### src/rtl/dense_pkg.sv
// rtl/dense_pkg.sv - shared types, constants and the output clamp for the dense-layer sequencer
//
// Contents:
//   N_IN_C       taps per neuron supported by the dot-product engine
//   DP_W         engine result width
//   state_t      sequencer state encoding
//   sat_relu32() 64-bit signed result -> 32-bit output word (optional ReLU, then saturate)

package dense_pkg;

   localparam int N_IN_C = 10;
   localparam int DP_W   = 64;

   typedef enum logic [2:0] {
      ST_IDLE,
      ST_FETCH,
      ST_START,
      ST_ACK,
      ST_WAIT,
      ST_WRITE,
      ST_DONE
   } state_t;

   // The value fits in 32 bits exactly when bits [63:31] are all equal;
   // otherwise the sign bit picks which rail to clamp to.
   function automatic logic [31:0] sat_relu32(input logic [DP_W-1:0] r, input logic relu_en);
      logic [31:0] res;
      if (relu_en && r[DP_W-1]) begin
         res = '0;
      end else if ((r[DP_W-1:31] == {(DP_W-31){1'b0}}) || (r[DP_W-1:31] == {(DP_W-31){1'b1}})) begin
         res = r[31:0];
      end else if (r[DP_W-1]) begin
         res = 32'h8000_0000;
      end else begin
         res = 32'h7FFF_FFFF;
      end
      return res;
   endfunction

endpackage

### src/rtl/sat_relu_32.sv
// rtl/sat_relu_32.sv - combinational 64->32 signed saturation with optional ReLU
//
// Ports:
//   result   in   DP_W  signed engine result
//   relu_en  in   1     1 = negative results become 0
//   data     out  32    clamped output word

module sat_relu_32
   import dense_pkg::*;
(
   input  logic [DP_W-1:0] result,
   input  logic            relu_en,
   output logic [31:0]     data
);

   assign data = sat_relu32(result, relu_en);

endmodule

### src/rtl/dense_layer_seq.sv
// rtl/dense_layer_seq.sv - sequences one dense layer of neurons through the 10-tap dot-product engine
//
// Ports:
//   clk_i, rst_i                       clock, synchronous active-high reset
//   cmd_start_i, relu_en_i, act_i      layer command, ReLU enable and activations (latched on accept)
//   cmd_busy_o, cmd_done_o, err_o      layer status; err_o is a sticky engine timeout
//   wmem_rd_o, wmem_addr_o             weight memory read strobe/address
//   wmem_rdata_i                       weight memory data, valid one cycle after the strobe
//   dp_a_o, dp_b_o, dp_c_o, dp_start_o engine operands and start
//   dp_busy_i, dp_result_valid_i       engine handshake
//   dp_result_i                        engine signed result
//   out_we_o, out_addr_o, out_data_o   output buffer write port

module dense_layer_seq
   import dense_pkg::*;
#(
   parameter int N_IN    = N_IN_C,
   parameter int N_OUT   = 4,
   parameter int AW      = 9,
   parameter int TIMEOUT = 64
) (
   input  logic                 clk_i,
   input  logic                 rst_i,
   input  logic                 cmd_start_i,
   input  logic                 relu_en_i,
   input  logic [N_IN*32-1:0]   act_i,
   output logic                 cmd_busy_o,
   output logic                 cmd_done_o,
   output logic                 err_o,
   output logic                 wmem_rd_o,
   output logic [AW-1:0]        wmem_addr_o,
   input  logic [31:0]          wmem_rdata_i,
   output logic [N_IN*32-1:0]   dp_a_o,
   output logic [N_IN*32-1:0]   dp_b_o,
   output logic [31:0]          dp_c_o,
   output logic                 dp_start_o,
   input  logic                 dp_busy_i,
   input  logic                 dp_result_valid_i,
   input  logic [DP_W-1:0]      dp_result_i,
   output logic                 out_we_o,
   output logic [5:0]           out_addr_o,
   output logic [31:0]          out_data_o
);

   localparam int KW = $clog2(N_IN + 2);
   localparam int TW = $clog2(TIMEOUT + 1);

   state_t          state;
   logic [KW-1:0]   fk;        // cycle index inside FETCH, 0..N_IN+1
   logic [5:0]      n;         // current neuron
   logic            relu_q;
   logic [TW-1:0]   tcnt;      // cycles spent in ACK+WAIT
   logic [31:0]     sat_data;

   sat_relu_32 u_sat (
      .result  (dp_result_i),
      .relu_en (relu_q),
      .data    (sat_data)
   );

   always_ff @(posedge clk_i) begin
      if (rst_i) begin
         state       <= ST_IDLE;
         fk          <= '0;
         n           <= '0;
         relu_q      <= 1'b0;
         tcnt        <= '0;
         cmd_busy_o  <= 1'b0;
         cmd_done_o  <= 1'b0;
         err_o       <= 1'b0;
         wmem_rd_o   <= 1'b0;
         wmem_addr_o <= '0;
         dp_a_o      <= '0;
         dp_b_o      <= '0;
         dp_c_o      <= '0;
         dp_start_o  <= 1'b0;
         out_we_o    <= 1'b0;
         out_addr_o  <= '0;
         out_data_o  <= '0;
      end else begin
         case (state)
            ST_IDLE: begin
               if (cmd_start_i) begin
                  dp_a_o      <= act_i;
                  relu_q      <= relu_en_i;
                  err_o       <= 1'b0;
                  n           <= '0;
                  cmd_busy_o  <= 1'b1;
                  fk          <= '0;
                  wmem_rd_o   <= 1'b1;
                  wmem_addr_o <= '0;
                  state       <= ST_FETCH;
               end
            end

            // Reads go out on fk = 0..N_IN; data for read j lands on fk = j+1,
            // so the last word (bias) is captured on fk = N_IN+1.
            ST_FETCH: begin
               if (fk != '0) begin
                  if (fk == KW'(N_IN + 1)) begin
                     dp_c_o <= wmem_rdata_i;
                  end else begin
                     dp_b_o[32*(int'(fk)-1) +: 32] <= wmem_rdata_i;
                  end
               end
               if (fk < KW'(N_IN)) begin
                  wmem_rd_o   <= 1'b1;
                  wmem_addr_o <= wmem_addr_o + AW'(1);
               end else begin
                  wmem_rd_o   <= 1'b0;
               end
               if (fk == KW'(N_IN + 1)) begin
                  dp_start_o <= 1'b1;
                  state      <= ST_START;
               end
               fk <= fk + KW'(1);
            end

            ST_START: begin
               dp_start_o <= 1'b0;
               tcnt       <= '0;
               state      <= ST_ACK;
            end

            // result_valid is only looked at in WAIT: in ACK it may still be
            // held high from the previous neuron.
            ST_ACK, ST_WAIT: begin
               if ((state == ST_WAIT) && dp_result_valid_i) begin
                  out_we_o   <= 1'b1;
                  out_addr_o <= n;
                  out_data_o <= sat_data;
                  state      <= ST_WRITE;
               end else if (tcnt == TW'(TIMEOUT - 1)) begin
                  err_o      <= 1'b1;
                  cmd_done_o <= 1'b1;
                  cmd_busy_o <= 1'b0;
                  state      <= ST_DONE;
               end else begin
                  tcnt <= tcnt + TW'(1);
                  if ((state == ST_ACK) && dp_busy_i) begin
                     state <= ST_WAIT;
                  end
               end
            end

            // Weight words are contiguous across neurons, so the next base
            // address is one past the previous bias word.
            ST_WRITE: begin
               out_we_o <= 1'b0;
               if (n == 6'(N_OUT - 1)) begin
                  cmd_done_o <= 1'b1;
                  cmd_busy_o <= 1'b0;
                  state      <= ST_DONE;
               end else begin
                  n           <= n + 6'd1;
                  fk          <= '0;
                  wmem_rd_o   <= 1'b1;
                  wmem_addr_o <= wmem_addr_o + AW'(1);
                  state       <= ST_FETCH;
               end
            end

            ST_DONE: begin
               cmd_done_o <= 1'b0;
               state      <= ST_IDLE;
            end

            default: state <= ST_IDLE;
         endcase
      end
   end

endmodule

### config.mk
export PLATFORM = ihp-sg13g2
export DESIGN_NAME = dense_layer_seq
export DESIGN_NICKNAME = d
export VERILOG_FILES = /design/src/rtl/dense_pkg.sv /design/src/rtl/sat_relu_32.sv /design/src/rtl/dense_layer_seq.sv
export SDC_FILE = /design/constraint.sdc
export NUM_CORES = 1
export LEC_CHECK = 0
export ABC_AREA = 0
export BUFFER_PORTS_ARGS = -buffer_cell sg13g2_buf_1
export CELL_PAD_IN_SITES_DETAIL_PLACEMENT = 1
export CELL_PAD_IN_SITES_GLOBAL_PLACEMENT = 2
export CORE_MARGIN = 25
export CORE_UTILIZATION = 36
export CTS_CLUSTER_SIZE = 4
export DETAILED_ROUTE_END_ITERATION = 16
export PLACE_DENSITY_LB_ADDON = 0.1
export SYNTH_ARGS = -nofsm -noshare
export SYNTH_HDL_FRONTEND = slang
export SYNTH_HIERARCHICAL = 1
export SYNTH_SLANG_ARGS = --single-unit
### constraint.sdc
create_clock -name clk_i -period 3.2 [get_ports clk_i]
set_input_delay 0.32 -clock clk_i [delete_from_list [all_inputs] [get_ports clk_i]]
set_output_delay 0.32 -clock clk_i [all_outputs]
set_load 0.01 [all_outputs]
==> summary.txt, run 1 <==
Detailed routing
  – WL per Instance: about 36 um
  – Residual DRC count: 0
  – Antenna-violating nets left: 0
  – Vias: about 32,000
  – Detailed Route Iter0 Violations: about 1,600
  – Final WL: around 210 mm
  – DR pass1 iterations: 5
  – Drt via density: around 5.3

Logic synthesis
  – #FFs+latches synth: ~750
  – Complex-gate fraction of the synthesized area: between 10% and 20%
  – Synth warnings: 4
  – Post-synthesis cell area: about 61,000 sq um
  – XOR/XNOR Fraction of Synth Area: less than 1%
  – Post-synthesis sequential area ratio: about three fifths
  – Combinational family with the most area after synthesis: simple AND/OR/NAND/NOR gates
  – Synth Instances: approximately 3,500
  – Post-synthesis mux area share: 0%
  – Syn Area/Cell: 17.28 sq um
  – Simple-gate share of the synthesized area: roughly a fifth
  – Cell variety after synth: 37

Timing
  – Hold Vio Cnt, Final: 0
  – Setup TNS: 0 ns
  – Setup WS post-layout: about 1.1 ns
  – Hold Slack: 0.07956 ns
  – Setup violations, final: 0
  – Max-fanout violation count: 1
  – Final period util: about two thirds
  – Max Slew Vio Count: 0
  – Slew HR: 79.34%
  – Final min period: 2.093 ns
  – RSZ-0062 raised after global routing: false
  – Max Clk Rate: around 480 MHz
  – Clock skew: 0.008799 ns
  – Slew @ Worst Pin: between 0.5 and 0.6 ns

Final layout
  – Fill cells: between 10,000 and 15,000
  – N_diodes: 0
  – Share of layout cells above drive strength 1: 5.108%
  – Multi-input gate area: roughly 20,000 sq um
  – Register area: ~37,000 sq um
  – Post-Layout Inst Area: between 80,000 and 90,000 sq um
  – Fin util: between 50% and 60%
  – Area Growth Syn to Fin: 45.08%
  – Final std cells w/o fill: 5,912
  – Nets: 6,330

Worst setup path
  – Setup Crit Path Kind: reg -> reg
  – Most used cell, CP: buf_1
  – Crit. End Element: register
  – Arrival @ worst endpoint: between 2 and 2.5 ns
  – Crit path launch type: register
  – CP peak stage delay: roughly 0.51 ns
  – Worst path cell trace: nor2b_2 -> nand3b_1 -> nor2_1 -> buf_1 -> buf_1 -> nand2_1 -> a21oi_1
  – Required @ worst endpoint: ~3.5 ns
  – Crit-path slowest cell: nor2_1
  – Max Fanout on Critical Path: 8

Placed design
  – DP Cell Count: between 5,000 and 6,000
  – GP Congestion: roughly 0.6
  – # port buffers: ~1,100
  – Placed inst area: 73,280 sq um
  – DP Wirelength: 173.4 mm
  – Dpl ws: 1.053 ns

Die
  – FP Rows: roughly 110
  – Initial Util: 36.20%
  – Die Height: about 460 um
  – Core Box Area: ~170,000 sq um
  – IO Pins: 1,147
  – Die area: between 200,000 and 250,000 sq um
  – N_taps: 0
  – Chip width: between 400 and 500 um

Power and ir drop
  – Max IR drop VDD: around 13 mV
  – Combinational share of power: 5.4%
  – Sw Ratio: 17.43%
  – Total Power: 29.69 mW
  – Sw Pwr: ~5.2 mW
  – PD cells: between 300 and 400 nW/um^2
  – Sequential power share: 44.3%
  – Internal: roughly 25 mW
  – LEAKAGE: roughly 5000 nW
  – Clock Power Share: around 50%

Clock tree
  – Clock sinks: 746
  – Worst skew pair latency: about 0.42 ns
  – Num CTS Buffers: 236
  – H-tree depth: 5
  – Clock root buffer: buf_16
  – Clock transition at path regs: roughly 0.020 ns
  – CTS max path bufs: 4
  – CTS tree: done

Global routing
  – GR Util All Layers: roughly 13%
  – Initial antenna violation count: 0
  – Pin count of the biggest net entering global routing: 17
  – First-pass GRT wire length: roughly 300 mm
  – Vias in the first global route: 34,570
  – Gr ovfl total: 0

Run status
  – Status: finished, violations left
  – Failing checks: fanout limit

Worst hold path
  – HP Class: in -> reg

Job
  – Max-cap violations: 0
==> state kept, by name, summed over array words and instances (netlist names) <==
| register | flops |
|---|---|
| wmem_rd_o | 1 |
| dp_c_o | 32 |
| tcnt | 7 |
| cmd_done_o | 1 |
| dp_a_o | 320 |
| dp_b_o | 320 |
| state | 3 |
| wmem_addr_o | 9 |
| out_we_o | 1 |
| relu_q | 1 |
| err_o | 1 |
| out_data_o | 32 |
| fk | 4 |
| n | 6 |
| dp_start_o | 1 |
| cmd_busy_o | 1 |
| out_addr_o | 6 |
==> synthesized netlist by cell type <==
master / n / share of area, %
nor4_2: 8 / 0.29
nand2b_1: 12 / 0.18
a22oi_1: 2 / 0.036
nor2_2: 4 / 0.072
nor3_2: 3 / 0.081
buf_2: 102 / 1.5
or2_1: 8 / 0.12
or3_1: 7 / 0.15
buf_8: 44 / 1.7
nand2_1: 1320 / 16
nor2b_2: 1 / 0.021
a221oi_1: 5 / 0.12
xnor2_1: 4 / 0.096
nand3_1: 134 / 2.0
nor3_1: 10 / 0.15
nor2_1: 23 / 0.28
dfrbpq_1: 746 / 60
nand2_2: 1 / 0.018
and2_1: 7 / 0.10
or4_1: 2 / 0.048
nand2b_2: 1 / 0.024
nor2b_1: 13 / 0.19
tiehi: 1 / 0.012
and4_1: 2 / 0.048
and3_1: 3 / 0.063
buf_4: 52 / 1.2
nand3b_1: 10 / 0.21
a21oi_1: 711 / 11
a21oi_2: 31 / 0.74
nor4_1: 8 / 0.14
buf_16: 4 / 0.30
a21o_1: 35 / 0.73
nand4_1: 15 / 0.27
buf_1: 141 / 1.7
xor2_1: 2 / 0.048
inv_1: 12 / 0.11
o21ai_1: 18 / 0.27
==> cell usage in the layout, fill, tap and decap left out, types with 2 or more instances in the layout <==
master	instances
nor2_2	4
a221oi_1	5
nand3_1	134
dlygate4sd3_1	219
nor4_2	8
tiehi	746
a22oi_1	2
nor2_1	23
or3_1	7
buf_16	241
nand4_1	15
inv_1	12
a21oi_2	31
or4_1	2
and4_1	2
dfrbpq_1	746
nor3_1	10
a21oi_1	711
a21o_1	35
xor2_1	2
buf_2	8
buf_1	1536
nor3_2	3
nand2_1	1320
nand3b_1	10
nand2b_1	12
nor2b_1	13
buf_8	2
or2_1	8
and3_1	3
and2_1	7
xnor2_1	4
o21ai_1	18
nor4_1	8
==> power groups by stage <==
stage          clock, mW  sequential, mW  combinational, mW
2_1_floorplan          0            13.3              0.684
3_3_place_gp           0            13.2               1.40
3_5_place_dp           0            13.2               1.40
4_1_cts             15.0            13.2               1.58
5_1_grt             15.5            13.2               1.77
6_report            14.9            13.2               1.60
==> what timing repair did <==
action                                 in CTS  in global routing
hold buffers                              219                  0
endpoints found under the hold margin     219                  0
resized for setup                           0                  0
setup buffers                               0                  0
==> cells by family after synthesis <==
group,after synthesis
and+or+nand+nor,1592
AOI/OAI and AO/OA,802
DFF,746
buffers and inverters,355
xor gates and xnor gates,6
other,1
==> worst paths after layout <==
check,start,end,slack (ns),cells past startpoint
worst max-delay path,state[1]$_SDFFE_PP0P_,dp_b_o[264]$_SDFFE_PP0P_,1.11,7
worst min register to register,err_o$_SDFFE_PP0P_,err_o$_SDFFE_PP0P_,0.28,2
worst min-delay path,act_i[136],dp_a_o[136]$_SDFFE_PP0P_,0.08,3
worst max register to register,state[1]$_SDFFE_PP0P_,dp_b_o[264]$_SDFFE_PP0P_,1.11,7
==> critical path: cells and delay by family, from the launching register on <==
kind | cells | cell delay (ns)
and+or+nand+nor | 4 | 1.09
buffers and inverters | 2 | 0.54
DFF | 1 | 0.24
AOI/OAI and AO/OA | 1 | 0.09
==> per-layer routing <==
| layer | routed length [um] | GRT usage (%) |
|---|---|---|
| Metal2 | 107900 | 29.81 |
| Metal3 | 101200 | 21.79 |
| Metal4 | 5929 | 0.6149 |
| Metal5 | 3 | 0 |
==> layout make-up <==
class,instances,share of cell area (%)
Clock buffer,241,12.45
Clock inverter,1,0.008267
Inverter,12,0.07440
Multi-Input combinational cell,2400,22.75
Sequential cell,746,41.63
Tie cell,746,6.167
Timing Repair Buffer,1766,16.92
Power figures use the tool's default switching activity.
==> run 2: changes to the inputs <==
Settings changed: CORE_UTILIZATION 36 to 33.
Clock period 3.2 ns to 2.16 ns, I/O delays scaled along.
==> summary.txt, run 2 (same netlist as run 1, synthesis figures left out) <==
Run status
  – Status: finished, violations left
  – Failing checks: fanout limit

Worst setup path
  – Arrival @ worst endpoint: 2.05 ns (-0.32 ns)
  – R2R cell count: 8 (+1)
  – Critical Path Stages: 8 (+1)
  – Crit. End Element: register
  – Setup crit start: state[2]$_SDFFE_PP0P_
  – R2R Path Start: state[2]$_SDFFE_PP0P_
  – FF-to-FF setup slack: 0.38 ns (-0.73 ns)
  – Critical Path End: dp_a_o[105]$_SDFFE_PP0P_
  – Crit path launch type: register
  – Most used cell, CP: buf_1
  – Crit-path slowest cell: and2_1
  – Largest delay share family, worst path: buffers and inverters
  – Max Fanout on Critical Path: 8 (unchanged)
  – Worst path cell trace: buf_1 -> nor3_2 -> and2_1 -> buf_8 -> buf_1 -> buf_1 -> nand2_1 -> a21oi_1
  – Setup Crit Path Kind: reg -> reg
  – Required @ worst endpoint: 2.43 ns (-1.05 ns)
  – CP peak stage delay: 0.31 ns (-0.20 ns)
  – CP Buf/Inv Count: 4 (+2)
  – RR Endpoint: dp_a_o[105]$_SDFFE_PP0P_

Timing
  – Clock skew: 0.01146 ns (+0.002657 ns)
  – RSZ-0062 raised after global routing: false
  – Slew @ Worst Pin: 0.4588 ns (-0.05924 ns)
  – Final period util: 82.36% (+17 points)
  – Setup TNS: 0 ns (unchanged)
  – Max Slew Vio Count: 0 (unchanged)
  – Max-fanout violation count: 1 (unchanged)
  – Setup violations, final: 0 (unchanged)
  – Slew HR: 81.70% (+2.4 points)
  – Hold Vio Cnt, Final: 0 (unchanged)
  – Final min period: 1.779 ns (-0.3135 ns)
  – Max Clk Rate: 562.1 MHz (+18%)

Detailed routing
  – DR pass1 iterations: 5 (unchanged)
  – Vias: 32,430 (+2.6%)
  – WL per Instance: 36.80 um (+1.2%)
  – Final WL: 225.9 mm (+5.1%)
  – Antenna-violating nets left: 0 (unchanged)
  – Detailed Route Iter0 Violations: 1,625 (+3.1%)
  – Residual DRC count: 0 (unchanged)
  – Drt via density: 5.283 (-1.2%)

Worst hold path
  – HP Class: in -> reg

Die
  – Die area: 228,700 sq um (+8.1%)
  – Die Height: 478.2 um (+4.0%)
  – Initial Util: 33.42% (-2.8 points)
  – IO Pins: 1,147 (unchanged)
  – Chip width: 478.2 um (+4.0%)
  – N_taps: 0 (unchanged)
  – Core Box Area: 181,100 sq um (+8.3%)
  – FP Rows: 112 (+3.7%)

Global routing
  – Pin count of the biggest net entering global routing: 17 (unchanged)
  – GR Util All Layers: 12.46% (-0.41 points)
  – First-pass GRT wire length: 314.0 mm (+4.7%)
  – Initial antenna violation count: 1 (+1)
  – Vias in the first global route: 35,600 (+3.0%)
  – Gr ovfl total: 0 (unchanged)

Placed design
  – Placed inst area: 74,070 sq um (+1.1%)
  – DP Wirelength: 178.4 mm (+2.9%)
  – GP Congestion: 0.6186 (+0.45%)
  – # port buffers: 1,146 (unchanged)

Clock tree
  – Clock sinks: 746 (unchanged)
  – Postcts setup bufs: 0 (unchanged)
  – Clock transition at path regs: 0.02 ns (about the same)
  – CTS max path bufs: 4 (unchanged)
  – Clock root buffer: buf_16
  – Worst skew pair latency: 0.42 ns (about the same)
  – Num CTS Buffers: 236 (unchanged)
  – H-tree depth: 5 (unchanged)
  – CTS tree: done

Final layout
  – Commonest non-fill, non-tap cell in the layout: buf_1
  – Post-Layout Inst Area: 91,050 sq um (+3.7%)
  – Area Growth Syn to Fin: 50.46%
  – Largest registers: dp_a_o: 320 flops, dp_b_o: 320 flops
  – N_diodes: 0 (unchanged)
  – Share of layout cells above drive strength 1: 5.718% (+0.61 points)
  – Fill cells: 12,320 (+9.8%)
  – Nets: 6,557 (+3.6%)
  – Commonest cells after routing, fill and taps aside: 1,563 x buf_1, 1,320 x nand2_1, 746 x dfrbpq_1, 746 x tiehi, 711 x a21oi_1

Job
  – Max-cap violations: 0 (unchanged)

Power and ir drop
  – PD cells: 486.4 nW/um^2 (+44%)
  – Max IR drop VDD: 15.42 mV (+16%)
  – LEAKAGE: 5677 nW (+14%)
run 2: worst reg2reg max path: cells and delay by family (launching register included):
family / cells / stage delay [ns]
buffers and inverters: 4 / 0.71
and+or+nand+nor: 3 / 0.60
DFF: 1 / 0.22
AOI/OAI and AO/OA: 1 / 0.11
run 2: layout make-up:
class                   instances  area, sq um  area share (%)
multi-input cells            2400        19970           21.94
inverters                      12        65.32         0.07174
repair buffers               1993        18110           19.89
clock buffers                 241        10930           12.01
clock inverters                 1        7.258        0.007971
flip-flops and latches        746        36550           40.14
tie cells                     746         5414           5.947
run 2: worst min-delay path by stage:
stage	start	end	slack [ns]	depth (start not counted)
after floorplan	tcnt[6]$_SDFFE_PP0P_	tcnt[6]$_SDFFE_PP0P_	0.27	2
after global placement	dp_b_o[307]$_SDFFE_PP0P_	dp_b_o[307]$_SDFFE_PP0P_	0.28	2
after detailed placement	dp_a_o[308]$_SDFFE_PP0P_	dp_a_o[308]$_SDFFE_PP0P_	0.29	2
after CTS	wmem_rdata_i[10]	dp_c_o[10]$_SDFFE_PP0P_	0.001	3
after global routing	wmem_rdata_i[10]	dp_c_o[10]$_SDFFE_PP0P_	0.03	3
final	wmem_rdata_i[22]	dp_c_o[22]$_SDFFE_PP0P_	0.11	3
run 2: timing repair:
item	4_1_cts	5_1_grt
hold endpoints to repair	398	0
hold buffers	370	0
endpoints found under the setup margin	0	0
resized for setup	0	0
run 2: through the flow:
stage,power (mW),setup slack [ns],cells,utilization [%],hold WS (ns)
after floorplan,20.70,0.8703,4247,-,0.2732
after global placement,21.76,0.3650,5527,40.91,0.2790
after detailed placement,21.78,0.3446,5527,40.91,0.2853
after CTS,44.40,0.4607,6139,50.28,0.001023
after global routing,45.42,0.2574,6139,50.28,0.03055
final,44.29,0.3810,6139,50.28,0.1074
run 2: layer usage:
layer	share of wire, %	vias to the layer above	GRT usage [%]	routed length, um
Metal1	-	16660	-	-
Metal2	51	15390	29.08	116100
Metal3	47	361	20.94	105300
Metal4	1.8	18	0.4783	4153
Metal5	0.19	-	0.07806	438
run 2: power breakdown:
group          internal, mW  total (mW)  switching, mW
registers              19.3        19.5          0.161
clock network          16.2        22.1           5.97
logic                  1.01        2.65           1.64
